### config.mk
export PLATFORM = ihp-sg13g2
export DESIGN_NAME = uart_autobaud_ctrl
export DESIGN_NICKNAME = d
export VERILOG_FILES = /design/src/rtl/uart_pkg.sv /design/src/rtl/uart_edge_sync.sv /design/src/rtl/uart_autobaud_ctrl.sv
export SDC_FILE = /design/constraint.sdc
export NUM_CORES = 1
export LEC_CHECK = 0
export BUFFER_PORTS_ARGS = -buffer_cell sg13g2_buf_4
export CORE_UTILIZATION = 31
export CTS_BUF_LIST = sg13g2_buf_16
export DETAILED_ROUTE_END_ITERATION = 10
export HOLD_SLACK_MARGIN = 0.02
export SLEW_MARGIN = 5
export SYNTH_ARGS = -nofsm -noshare
export SYNTH_HDL_FRONTEND = slang
export SYNTH_HIERARCHICAL = 1
export SYNTH_SLANG_ARGS = --single-unit
### constraint.sdc
create_clock -name CLK -period 4.1 [get_ports CLK]
set_input_delay 1.025 -clock CLK [delete_from_list [all_inputs] [get_ports CLK]]
set_output_delay 1.025 -clock CLK [all_outputs]
set_load 0.01 [all_outputs]
### src/rtl/uart_pkg.sv
// Shared UART constants and the autobaud controller state encoding.
// Pure declarations: no latency, no flow control.
package uart_pkg;

    localparam int PRESCALER_W       = 21;
    localparam int DEFAULT_PRESCALER = 104;
    localparam int MIN_PRESCALER     = 16;
    localparam int IDLE_CYCLES       = 64;
    localparam int ERR_LIMIT         = 3;

    typedef enum logic [2:0] {
        ST_HUNT       = 3'd0,
        ST_MEASURE    = 3'd1,
        ST_WAIT_RISE  = 3'd2,
        ST_STOP_CHECK = 3'd3,
        ST_LOCKED     = 3'd4
    } state_t;

endpackage

### src/rtl/uart_edge_sync.sv
// 3-flop RX synchronizer with single-cycle fall/rise strobes on the synchronized line.
// Strobes appear 4 cycles after the pin edge; no backpressure (free-running).
module uart_edge_sync (
    input  logic CLK,
    input  logic rst_n,
    input  logic i_rx,
    output logic o_rx_sync,
    output logic o_fall,
    output logic o_rise
);

    logic [2:0] r_sync;
    logic       r_prev;

    // Reset to the idle (high) level so leaving reset never fakes a start edge.
    always_ff @(posedge CLK) begin
        if (!rst_n) begin
            r_sync <= 3'b111;
            r_prev <= 1'b1;
        end else begin
            r_sync <= {r_sync[1:0], i_rx};
            r_prev <= r_sync[2];
        end
    end

    assign o_rx_sync = r_sync[2];
    assign o_fall    = r_prev & ~r_sync[2];
    assign o_rise    = ~r_prev & r_sync[2];

endmodule

### src/rtl/uart_autobaud_ctrl.sv
// Measures baud from a 0x55 sync char, programs uart_rx prescaler, holds uart_rx in reset until locked.
// Lock lands ~half a bit into the stop bit; no backpressure, all inputs sampled every cycle.
module uart_autobaud_ctrl #(
    parameter int PRESCALER_W       = 21,
    parameter int DEFAULT_PRESCALER = 104,
    parameter int MIN_PRESCALER     = 16,
    parameter int IDLE_CYCLES       = 64,
    parameter int ERR_LIMIT         = 3
) (
    input  logic                   CLK,
    input  logic                   rst_n,
    input  logic                   RX,
    input  logic                   recal,
    input  logic                   rx_ready,
    input  logic                   framing_error,
    output logic [PRESCALER_W-1:0] prescaler_out,
    output logic                   rx_rst_n,
    output logic                   locked,
    output logic                   calib_done,
    output logic                   calib_fail
);
    import uart_pkg::*;

    localparam int CW = PRESCALER_W + 3;
    localparam int IW = $clog2(IDLE_CYCLES + 1);
    localparam int EW = $clog2(ERR_LIMIT + 1);

    localparam logic [IW-1:0] IDLE_MAX = IW'(IDLE_CYCLES);
    localparam logic [EW-1:0] ERR_LAST = EW'(ERR_LIMIT - 1);
    localparam logic [CW-1:0] CAND_MIN = CW'(MIN_PRESCALER);
    localparam logic [CW-1:0] CAND_MAX = CW'((64'd1 << PRESCALER_W) - 64'd1);

    state_t         r_state;
    logic [CW-1:0]  r_cnt;
    logic [CW-1:0]  r_last;
    logic [CW-1:0]  r_d0;
    logic [CW-1:0]  r_cand;
    logic [CW-1:0]  r_half;
    logic [2:0]     r_edge_n;
    logic [IW-1:0]  r_idle_cnt;
    logic [EW-1:0]  r_err_cnt;
    logic           r_fe_q;

    logic           w_rx_s;
    logic           w_fall;
    logic           w_rise;
    logic [CW-1:0]  w_interval;
    logic [CW-1:0]  w_dev;
    logic           w_out_tol;
    logic           w_cnt_sat;
    logic [CW-1:0]  w_cnt_inc;
    logic           w_cand_bad;
    logic           w_fe_rise;
    logic           w_fail;

    uart_edge_sync u_edge_sync (
        .CLK       (CLK),
        .rst_n     (rst_n),
        .i_rx      (RX),
        .o_rx_sync (w_rx_s),
        .o_fall    (w_fall),
        .o_rise    (w_rise)
    );

    assign w_interval = r_cnt - r_last;
    assign w_dev      = (w_interval > r_d0) ? (w_interval - r_d0) : (r_d0 - w_interval);
    assign w_out_tol  = w_dev > (r_d0 >> 2);
    assign w_cnt_sat  = &r_cnt;
    assign w_cnt_inc  = w_cnt_sat ? r_cnt : r_cnt + 1'b1;
    assign w_cand_bad = (r_cand < CAND_MIN) || (r_cand > CAND_MAX);
    assign w_fe_rise  = framing_error & ~r_fe_q;

    // Every way a calibration attempt can be rejected; recal abandons silently instead.
    always_comb begin
        w_fail = 1'b0;
        if (!recal) begin
            case (r_state)
                ST_MEASURE:    w_fail = w_cnt_sat || (w_fall && (r_edge_n >= 3'd2) && w_out_tol);
                ST_WAIT_RISE:  w_fail = w_cnt_sat;
                ST_STOP_CHECK: w_fail = w_fall || ((r_half == '0) && w_cand_bad);
                default:       w_fail = 1'b0;
            endcase
        end
    end

    always_ff @(posedge CLK) begin
        if (!rst_n) begin
            r_state       <= ST_HUNT;
            r_cnt         <= '0;
            r_last        <= '0;
            r_d0          <= '0;
            r_cand        <= '0;
            r_half        <= '0;
            r_edge_n      <= '0;
            r_idle_cnt    <= '0;
            r_err_cnt     <= '0;
            r_fe_q        <= 1'b0;
            prescaler_out <= PRESCALER_W'(DEFAULT_PRESCALER);
            rx_rst_n      <= 1'b0;
            locked        <= 1'b0;
            calib_done    <= 1'b0;
            calib_fail    <= 1'b0;
        end else begin
            calib_done <= 1'b0;
            calib_fail <= 1'b0;
            r_fe_q     <= framing_error;

            if (recal) begin
                r_state    <= ST_HUNT;
                r_idle_cnt <= '0;
                locked     <= 1'b0;
                rx_rst_n   <= 1'b0;
            end else if (w_fail) begin
                r_state    <= ST_HUNT;
                r_idle_cnt <= '0;
                locked     <= 1'b0;
                rx_rst_n   <= 1'b0;
                calib_fail <= 1'b1;
            end else begin
                case (r_state)
                    ST_HUNT: begin
                        if (!w_rx_s)
                            r_idle_cnt <= '0;
                        else if (r_idle_cnt != IDLE_MAX)
                            r_idle_cnt <= r_idle_cnt + 1'b1;
                        if (w_fall && (r_idle_cnt >= IDLE_MAX)) begin
                            r_cnt    <= CW'(1);
                            r_last   <= '0;
                            r_edge_n <= 3'd1;
                            r_state  <= ST_MEASURE;
                        end
                    end
                    // cnt runs from edge 1, so its value at edge 5 is the 8-bit span.
                    ST_MEASURE: begin
                        r_cnt <= w_cnt_inc;
                        if (w_fall) begin
                            r_edge_n <= r_edge_n + 1'b1;
                            r_last   <= r_cnt;
                            if (r_edge_n == 3'd1)
                                r_d0 <= w_interval;
                            if (r_edge_n == 3'd4) begin
                                r_cand  <= r_cnt >> 3;
                                r_state <= ST_WAIT_RISE;
                            end
                        end
                    end
                    ST_WAIT_RISE: begin
                        r_cnt <= w_cnt_inc;
                        if (w_rise) begin
                            r_half  <= r_cand >> 1;
                            r_state <= ST_STOP_CHECK;
                        end
                    end
                    ST_STOP_CHECK: begin
                        if (r_half == '0) begin
                            prescaler_out <= r_cand[PRESCALER_W-1:0];
                            locked        <= 1'b1;
                            rx_rst_n      <= 1'b1;
                            calib_done    <= 1'b1;
                            r_err_cnt     <= '0;
                            r_state       <= ST_LOCKED;
                        end else begin
                            r_half <= r_half - 1'b1;
                        end
                    end
                    // A good byte proves the rate is still right, so it outranks a new error.
                    ST_LOCKED: begin
                        if (rx_ready) begin
                            r_err_cnt <= '0;
                        end else if (w_fe_rise) begin
                            if (r_err_cnt == ERR_LAST) begin
                                locked     <= 1'b0;
                                rx_rst_n   <= 1'b0;
                                r_idle_cnt <= '0;
                                r_state    <= ST_HUNT;
                            end else begin
                                r_err_cnt <= r_err_cnt + 1'b1;
                            end
                        end
                    end
                    default: r_state <= ST_HUNT;
                endcase
            end
        end
    end

endmodule

==> results of run 1 <==
## power groups by stage
stage	logic, µW	registers [µW]	clock network (µW)
final	54.2	2130	2370
after global routing	61.9	2130	2460
after CTS	50.2	2130	2390
after detailed placement	50.0	2140	0
after global placement	49.7	2140	0
after floorplan	36.5	2140	0
## through the flow
step	area (µm²)	TNS (ns)
finish	33800	-22.00
global route	33800	-43.70
CTS	33000	-12.17
detailed placement	30200	-36.68
global placement	30200	-28.58
floorplan	28100	0
## sequential cells by signal (all words and copies together) (netlist names)
signal / cells
r_fe_q: 1
locked: 1
r_state: 3
prescaler_out: 21
calib_done: 1
calib_fail: 1
r_last: 24
r_half: 24
u_edge_sync/r_sync: 3
r_edge_n: 3
r_d0: 24
r_cnt: 24
r_idle_cnt: 7
u_edge_sync/r_prev: 1
r_err_cnt: 2
r_cand: 21
## per-layer routing
layer / up-vias / GRT usage, % / share of wire [%] / wire length [µm]
Metal5: - / 0 / 0 / 0
Metal4: 0 / 0.460 / 5.8 / 3480
Metal3: 597 / 11.2 / 43 / 26100
Metal2: 7378 / 17.1 / 51 / 30500
Metal1: 8436 / - / - / -
## worst register-to-register path, delay by kind of cell (launching register included)
| family | cells | stage delay, ns |
|---|---|---|
| buffers and inverters | 10 | 1.03 |
| AND/OR/NAND/NOR | 8 | 1.13 |
| multiplexers | 2 | 0.38 |
| AO/OA/AOI/OAI | 9 | 1.23 |
| flip-flops | 1 | 0.23 |
| XOR/XNOR | 2 | 0.27 |
## area by class of cell
class	instances	area, µm²	area share [%]
multi-input combinational	1618	16200	47.8
timing repair buffer	668	6010	17.8
clock buffer	49	2220	6.57
sequential	161	7900	23.4
tie	161	1170	3.45
inverter	61	332	0.982
clock inverter	1	5.44	0.0161
## path summary, 6_finish.rpt
check | start | end | slack (ns) | cells after the start
setup / recovery | r_last[9]$_SDFFE_PN0P_ | r_last[5]$_SDFFE_PN0P_ | -0.32 | 31
hold / removal | u_edge_sync/r_sync[0]$_SDFF_PN1_ | u_edge_sync/r_sync[1]$_SDFF_PN1_ | 0.26 | 1
setup reg to reg | r_last[9]$_SDFFE_PN0P_ | r_last[5]$_SDFFE_PN0P_ | -0.32 | 31
hold reg to reg | u_edge_sync/r_sync[0]$_SDFF_PN1_ | u_edge_sync/r_sync[1]$_SDFF_PN1_ | 0.26 | 1
## cell usage in the layout (no fill, tap or decap), types with 29 or more instances in the layout
master / count
a22oi_1: 48
nand3_1: 100
o21ai_1: 155
nor3_1: 70
dfrbpq_1: 155
buf_16: 58
buf_4: 38
a21oi_1: 185
a21o_1: 68
or3_1: 29
nor2b_1: 43
nor2_1: 175
buf_2: 58
buf_1: 536
a221oi_1: 50
and2_1: 58
xnor2_1: 54
inv_1: 62
tiehi: 161
nand2_1: 185
nand4_1: 39
mux2_1: 35
nand2b_1: 123
## logic make-up (layout without fill, tap and decap cells)
group | Yosys count | after routing
AND/OR/NAND/NOR | 981 | 981
AO/OA/AOI/OAI | 527 | 527
buffers and inverters | 354 | 779
flip-flops | 161 | 161
XOR/XNOR | 75 | 75
multiplexers | 35 | 35
other | 2 | 161
## timing repair
action                                  4_1_cts  5_1_grt
resized for setup                            37       82
pin swaps                                    59       82
endpoints found under the setup margin       85       95
setup buffers                                43       41
==> flow_summary.ini, run 1 <==
[run_status]
status = complete, but fails checks
violations = fanout limit, setup timing

[sta]
whs_ns = 0.264
rsz0062_at_grt = yes
maxSlewViolCount = 0
min_period_ns = 4.42
final_hold_viol_count = 0
fin_ws_ns = -0.322
slew_headroom_pct = 83.5
fin_skew_ns = 0.0187
max_freq_ghz = 0.226
setup_viol = 85
worst_pin_slew_ns = 0.413
fanout_violations = 1
fin_crit_sh_pct = 108

[yosys]
ys_seq_area_share_pct = 29.3
netlist_area_mm2 = 0.0270
post_synth_and_or_nand_nor_area_fraction_pct = 32.6
synthCells = 2135
synth_compound_area_share_pct = 20.1
ys_top_cells_by_area = dfrbpq_1, a21oi_1, nand2_1
synth_top_area_share_pct = 29.3
ys_warn_count = 4
synth_comb_area_leader = simple AND/OR/NAND/NOR gates
yosysTopAreaCell = dfrbpq_1
synth_top_flop_cell = dfrbpq_1
synth_xor_area_share_pct = 4.04
synthMuxAreaShare_pct = 2.36
syn-mean-instance-area_um2 = 12.6
yosys-top-cells-count = a21oi_1, nand2_1, buf_1
synth_cell_types = 35
synth-seq-cells = 161

[clock_tree]
cts_buffer_depth = 3
clk_pin_slew_ns = 0.02
root_buffer = buf_16
cts_htree_levels = 5
numCtsBuffers = 49
cts_tree = done
numClockSinks = 161
insertion_delay_ns = 0.30
cts_hold_buf = 0

[layout]
fillCellCount = 5448
fin_cells = 2719
post-route-util_pct = 39.5
area_growth_pct = 25.5
fin_nets = 2726
n_antenna_cell = 0
layout-drive-gt1-share_pct = 9.27

[floorplanning]
rows = 77
die-area_mm2 = 0.109
fp.coreArea_mm2 = 0.0856
taps = 0
die_w_um = 330
io_pins = 31
die_y_um = 330
initial_core_util_pct = 31.5

[hold_path]
hold_class = reg -> reg

[routing]
detail_route.first_pass.iterations = 5
drc = 0
wl_per_cell_um = 22.1
wl_mm = 60.1
ant_nets = 0
vias = 16400
vias_per_cell = 6.04
first_iter_violations = 870

[worst_setup_path]
worstPathRequired_ns = 4.25
cpPeakStageDelay_ns = 0.23
crit_buf_inv = 10
cp_data_arrival_time_ns = 4.57
critPathKind = reg -> reg
cpMaxStageDelayCell = dfrbpq_1
crit_fanout = 7
start_kind = register
endpoint_kind = register
crit_family = compound AO/OA/AOI/OAI gates

[place]
port_buffers = 30
pre_cts_slack_ns = -0.554
place_inst = 2592
gp_congestion = 0.513
hpwl_mm = 47.7

[pwr]
ir_drop_uv = 4530
seqPwrFrac_pct = 46.7
power.total_uw = 4550
power_switching_uw = 678
leakagePower_uw = 3.43
power_frac_comb_pct = 1.2
swShare_pct = 14.9
power.internal_uw = 3870
p_clk_share_pct = 52.1
powerDensity_mw_per_mm2 = 134

[global_routing]
antenna_found_initial = 0
grt_pass1_wl_mm = 95.7
grt-ovfl-total = 0
grt_pass1_vias = 15900
gr-usage-all-layers_pct = 7.04
grt_max_degree = 17

[job]
maxCapViolCount = 0
(Power assumes the default switching activity.)
==> inputs of run 2 (changes only) <==
--- a/config.mk
+++ b/config.mk
@@ -10,6 +10,7 @@
 export CTS_BUF_LIST = sg13g2_buf_16
 export DETAILED_ROUTE_END_ITERATION = 10
 export HOLD_SLACK_MARGIN = 0.02
+export RECOVER_POWER = 100
 export SLEW_MARGIN = 5
 export SYNTH_ARGS = -nofsm -noshare
 export SYNTH_HDL_FRONTEND = slang
==> run 2 against run 1 <==
Net effect: the flow still finishes with violations (fanout limit, setup timing); clock power barely moved; sequential power barely moved; clock skew barely moved; wire length rose by 0.15%; final cell count did not move; global-route usage did not move; critical endpoint unchanged; flip-flop and latch count did not move; register-to-register slack barely moved; non-clock buffer count did not move; core utilization fell by 0.11 points; critical path depth did not move; setup slack got worse by 0.0042 ns.
==> flow_summary.ini, run 2 (synthesis gave the netlist of run 1 again) <==
[layout]
n_antenna_cell = 0
layout_common_cells = buf_1, nand2_1, a21oi_1, nor2_1, tiehi
final_area_mm2 = 0.0337
final_common_cell = buf_1
fin_cells = 2719
area_growth_pct = 25.1
fin_nets = 2726
layout-drive-gt1-share_pct = 8.24

[place]
hpwl_mm = 47.7
dpl_cell_area_mm2 = 0.0302
gp_congestion = 0.513
place_inst = 2592
port_buffers = 30
pre_cts_slack_ns = -0.554

[routing]
vias = 16400
detail_route.first_pass.iterations = 5
first_iter_violations = 900
vias_per_cell = 6.02
wl_per_cell_um = 22.1
wl_mm = 60.2
drc = 0
ant_nets = 0

[floorplanning]
fp.coreArea_mm2 = 0.0856
taps = 0
io_pins = 31
rows = 77
initial_core_util_pct = 31.5
die_w_um = 330
die_y_um = 330
die-area_mm2 = 0.109

[sta]
fin_crit_sh_pct = 108
slew_headroom_pct = 83.3
worst_pin_slew_ns = 0.418
fanout_violations = 1
max_freq_ghz = 0.226
fin_ws_ns = -0.326
rsz0062_at_grt = yes
setup_viol = 85
final_hold_viol_count = 0
min_period_ns = 4.43
maxSlewViolCount = 0
fin_skew_ns = 0.0192

[pwr]
powerDensity_mw_per_mm2 = 135
leakagePower_uw = 3.43
power.total_uw = 4550
ir_drop_uv = 4530

[clock_tree]
cts_buffer_depth = 3
numClockSinks = 161
numCtsBuffers = 49
cts_tree = done
root_buffer = buf_16
insertion_delay_ns = 0.30
cts_hold_buf = 0
clk_pin_slew_ns = 0.02
cts_htree_levels = 5

[worst_setup_path]
rr_worst_depth = 31
cpMaxStageDelayCell = dfrbpq_1
crit_fanout = 7
critPathKind = reg -> reg
startpoint = r_last[9]$_SDFFE_PN0P_
reg2reg_from = r_last[9]$_SDFFE_PN0P_
worstSetupEndpoint = r_last[5]$_SDFFE_PN0P_
r2r-end = r_last[5]$_SDFFE_PN0P_
endpoint_kind = register
worstPathRequired_ns = 4.25
cp_data_arrival_time_ns = 4.58
ff2ff_setup_slack_ns = -0.33
cpPeakStageDelay_ns = 0.23
start_kind = register

[global_routing]
grt_max_degree = 17
grt_pass1_wl_mm = 95.7
gr-usage-all-layers_pct = 7.04
antenna_found_initial = 0
grt_pass1_vias = 15900
grt-ovfl-total = 0

[job]
maxCapViolCount = 0

[run_status]
status = complete, but fails checks
violations = fanout limit, setup timing

[hold_path]
hold_class = reg -> reg
run 2: worst min-delay path by stage:
stage                                           from                          endpoint  slack (ns)  cells past startpoint
floorplan           u_edge_sync/r_sync[0]$_SDFF_PN1_  u_edge_sync/r_sync[1]$_SDFF_PN1_        0.25                      1
global placement    u_edge_sync/r_sync[1]$_SDFF_PN1_  u_edge_sync/r_sync[2]$_SDFF_PN1_        0.25                      1
detailed placement  u_edge_sync/r_sync[0]$_SDFF_PN1_  u_edge_sync/r_sync[1]$_SDFF_PN1_        0.27                      1
CTS                 u_edge_sync/r_sync[0]$_SDFF_PN1_  u_edge_sync/r_sync[1]$_SDFF_PN1_        0.27                      1
global route        u_edge_sync/r_sync[0]$_SDFF_PN1_  u_edge_sync/r_sync[1]$_SDFF_PN1_        0.27                      1
finish              u_edge_sync/r_sync[0]$_SDFF_PN1_  u_edge_sync/r_sync[1]$_SDFF_PN1_        0.26                      1
run 2: where the power goes:
part           internal [µW]  switching [µW]
clock network           1730             637
registers               2120            1.36
logic                   12.5            41.0
run 2: timing repair:
item	in CTS	in global routing
gates resized for setup	37	82
endpoints found under the setup margin	85	95
pin swaps	59	82
setup buffers	43	41
hold endpoints to repair	0	0
run 2: worst max-delay path: cells and delay by family (launching register included):
| family | cells | cell delay [ns] |
|---|---|---|
| AO/OA/AOI/OAI | 9 | 1.20 |
| XOR/XNOR | 2 | 0.28 |
| buffers and inverters | 10 | 1.04 |
| flip-flops | 1 | 0.23 |
| multiplexers | 2 | 0.38 |
| AND/OR/NAND/NOR | 8 | 1.15 |
run 2: per-stage QoR:
stage	utilization [%]	TNS [ns]	hold WS (ns)
floorplan	-	0	0.252
global placement	35.3	-28.58	0.255
detailed placement	35.3	-36.68	0.265
CTS	38.6	-12.17	0.270
global route	39.4	-44.44	0.274
finish	39.4	-22.05	0.264
run 2: cell type report:
type / instances / area (µm²)
Clock buffer: 49 / 2220
Fill cell: 5458 / 51900
Sequential cell: 161 / 7900
Tie cell: 161 / 1170
Timing Repair Buffer: 668 / 5920
Multi-Input combinational cell: 1618 / 16200
Inverter: 61 / 332
Clock inverter: 1 / 5.44
run 2: metal layers:
metal,up-vias,track usage [%],routed length (µm),part of all wire [%]
Metal5,-,0,9,0.015
Metal2,7360,17.1,30700,51
Metal1,8444,-,-,-
Metal3,571,11.2,26200,43
Metal4,4,0.460,3330,5.5
==> inputs of run 3 (changes only) <==
--- a/config.mk
+++ b/config.mk
@@ -10,7 +10,7 @@
 export CTS_BUF_LIST = sg13g2_buf_16
 export DETAILED_ROUTE_END_ITERATION = 10
 export HOLD_SLACK_MARGIN = 0.02
-export RECOVER_POWER = 100
+export RECOVER_POWER = 50
 export SLEW_MARGIN = 5
 export SYNTH_ARGS = -nofsm -noshare
 export SYNTH_HDL_FRONTEND = slang
==> run 3 against run 2 <==
Net effect: the run still ends with fanout limit, setup timing unresolved; wire length barely moved; register-to-register slack is essentially flat; final area is essentially flat; count of clock-buffer cells in the layout unchanged; non-clock buffer count did not move; sequential share of layout area is essentially flat; first-iteration DRC count is 3.2% lower; core utilization about the same; critical path type unchanged; largest cell class unchanged.
==> flow_summary.ini, run 3 (synthesis gave the netlist of run 1 again) <==
[run_status]
status = complete, but fails checks
violations = fanout limit, setup timing

[global_routing]
gr-usage-all-layers_pct = 7.04
grt_pass1_vias = 15900
grt_pass1_wl_mm = 95.7
antenna_found_initial = 0
grt_max_degree = 17
grt-ovfl-total = 0

[pwr]
swShare_pct = 14.9
ir_drop_uv = 4530
seqPwrFrac_pct = 46.8
power_frac_comb_pct = 1.2
leakagePower_uw = 3.43
power_switching_uw = 677
power.internal_uw = 3870
powerDensity_mw_per_mm2 = 135
p_clk_share_pct = 52.1

[routing]
detail_route.first_pass.iterations = 5
vias_per_cell = 6.02
drc = 0
route.metal4.wl_mm = 3.25
route.metal3.wl_mm = 26.2
first_iter_violations = 871
wl_metal2_mm = 30.8
wl_mm = 60.2
highest_layer = Metal5
vias = 16400
ant_nets = 0
wl_per_cell_um = 22.1

[hold_path]
min_from = u_edge_sync/r_sync[0]$_SDFF_PN1_
holdPathEnd = u_edge_sync/r_sync[1]$_SDFF_PN1_
hold_class = reg -> reg
holdPathStages = 1

[floorplanning]
die-area_mm2 = 0.109
die_w_um = 330
taps = 0
fp.coreArea_mm2 = 0.0856
io_pins = 31
rows = 77
die_y_um = 330
initial_core_util_pct = 31.5

[clock_tree]
cts_htree_levels = 5
numCtsBuffers = 49
root_buffer = buf_16
numClockSinks = 161
insertion_delay_ns = 0.30
cts_buffer_depth = 3
cts_hold_buf = 0
clk_pin_slew_ns = 0.02
cts_tree = done

[layout]
final_area_mm2 = 0.0337
area_growth_pct = 25.1
layout-drive-gt1-share_pct = 8.28
final_common_cell = buf_1
fillCellCount = 5457
layout_common_cells = buf_1, nand2_1, a21oi_1, nor2_1, tiehi
fin_cells = 2719
n_antenna_cell = 0
fin_nets = 2726

[worst_setup_path]
critPathKind = reg -> reg
crit_family = compound AO/OA/AOI/OAI gates
ff2ff_setup_slack_ns = -0.31
rr_worst_depth = 31
cpPeakStageDelay_ns = 0.23
worstPathRequired_ns = 4.25
cpMaxStageDelayCell = dfrbpq_1
crit_buf_inv = 10
endpoint_kind = register
startpoint = r_last[9]$_SDFFE_PN0P_
cp_data_arrival_time_ns = 4.56
r2r-end = r_last[5]$_SDFFE_PN0P_
crit_fanout = 7
start_kind = register
reg2reg_from = r_last[9]$_SDFFE_PN0P_

[job]
maxCapViolCount = 0

[sta]
fin_ws_ns = -0.311
min_period_ns = 4.41
fin_crit_sh_pct = 108
max_freq_ghz = 0.227
maxSlewViolCount = 0
rsz0062_at_grt = yes
worst_pin_slew_ns = 0.445
fin_skew_ns = 0.0189
slew_headroom_pct = 82.2
final_hold_viol_count = 0
setup_viol = 85
fanout_violations = 1

[place]
place_inst = 2592
port_buffers = 30
dpl_cell_area_mm2 = 0.0302
gp_congestion = 0.513
hpwl_mm = 47.7
[run 3: changes by cell type in the layout (fill, tap and decap cells not counted)]
| cell | delta |
|---|---|
| buf_1 | -1 |
| buf_2 | +1 |
[run 3: worst max-delay path by stage]
stage                             end  slack (ns)  cells past startpoint
3_5_place_dp    r_cnt[8]$_SDFFE_PN0P_       -0.55                     28
4_1_cts        r_last[2]$_SDFFE_PN0P_       -0.19                     32
2_1_floorplan  r_cnt[11]$_SDFFE_PN0P_       0.006                     36
6_report       r_last[5]$_SDFFE_PN0P_       -0.31                     31
3_3_place_gp    r_cnt[1]$_SDFFE_PN0P_       -0.41                     27
5_1_grt        r_last[6]$_SDFFE_PN0P_       -0.62                     30
[run 3: power groups by stage]
| stage | clock network, µW | logic (µW) | registers [µW] |
|---|---|---|---|
| 2_1_floorplan | 0 | 36.5 | 2140 |
| 3_5_place_dp | 0 | 50.0 | 2140 |
| 3_3_place_gp | 0 | 49.7 | 2140 |
| 4_1_cts | 2390 | 50.2 | 2130 |
| 6_report | 2370 | 53.9 | 2130 |
| 5_1_grt | 2460 | 61.6 | 2130 |
[run 3: repair_timing]
action	CTS	global route
endpoints found under the setup margin	85	95
setup buffers	43	41
gates resized for setup	37	82
pin swaps	59	82
[run 3: per-stage QoR]
| step | setup TNS [ns] | power [µW] | setup slack [ns] | util [%] | hold WS (ns) |
|---|---|---|---|---|---|
| 2_1_floorplan | 0 | 2180 | 0.00644 | - | 0.252 |
| 3_3_place_gp | -28.58 | 2190 | -0.414 | 35.3 | 0.255 |
| 3_5_place_dp | -36.68 | 2190 | -0.554 | 35.3 | 0.265 |
| 4_1_cts | -12.17 | 4570 | -0.189 | 38.6 | 0.270 |
| 6_report | -20.84 | 4550 | -0.311 | 39.4 | 0.264 |
| 5_1_grt | -43.93 | 4650 | -0.619 | 39.4 | 0.274 |
[run 3: final cells by class]
class | instances | area [µm²] | share of cell area [%]
Clock buffer | 49 | 2220 | 6.59
Clock inverter | 1 | 5.44 | 0.0161
Inverter | 61 | 332 | 0.985
Multi-Input combinational cell | 1618 | 16200 | 48.0
Sequential cell | 161 | 7900 | 23.4
Tie cell | 161 | 1170 | 3.46
Timing Repair Buffer | 668 | 5930 | 17.6
[run 3: routing by layer]
layer	vias up	global-route usage [%]
Metal4	3	0.460
Metal2	7365	17.1
Metal1	8444	-
Metal3	563	11.2
Metal5	-	0
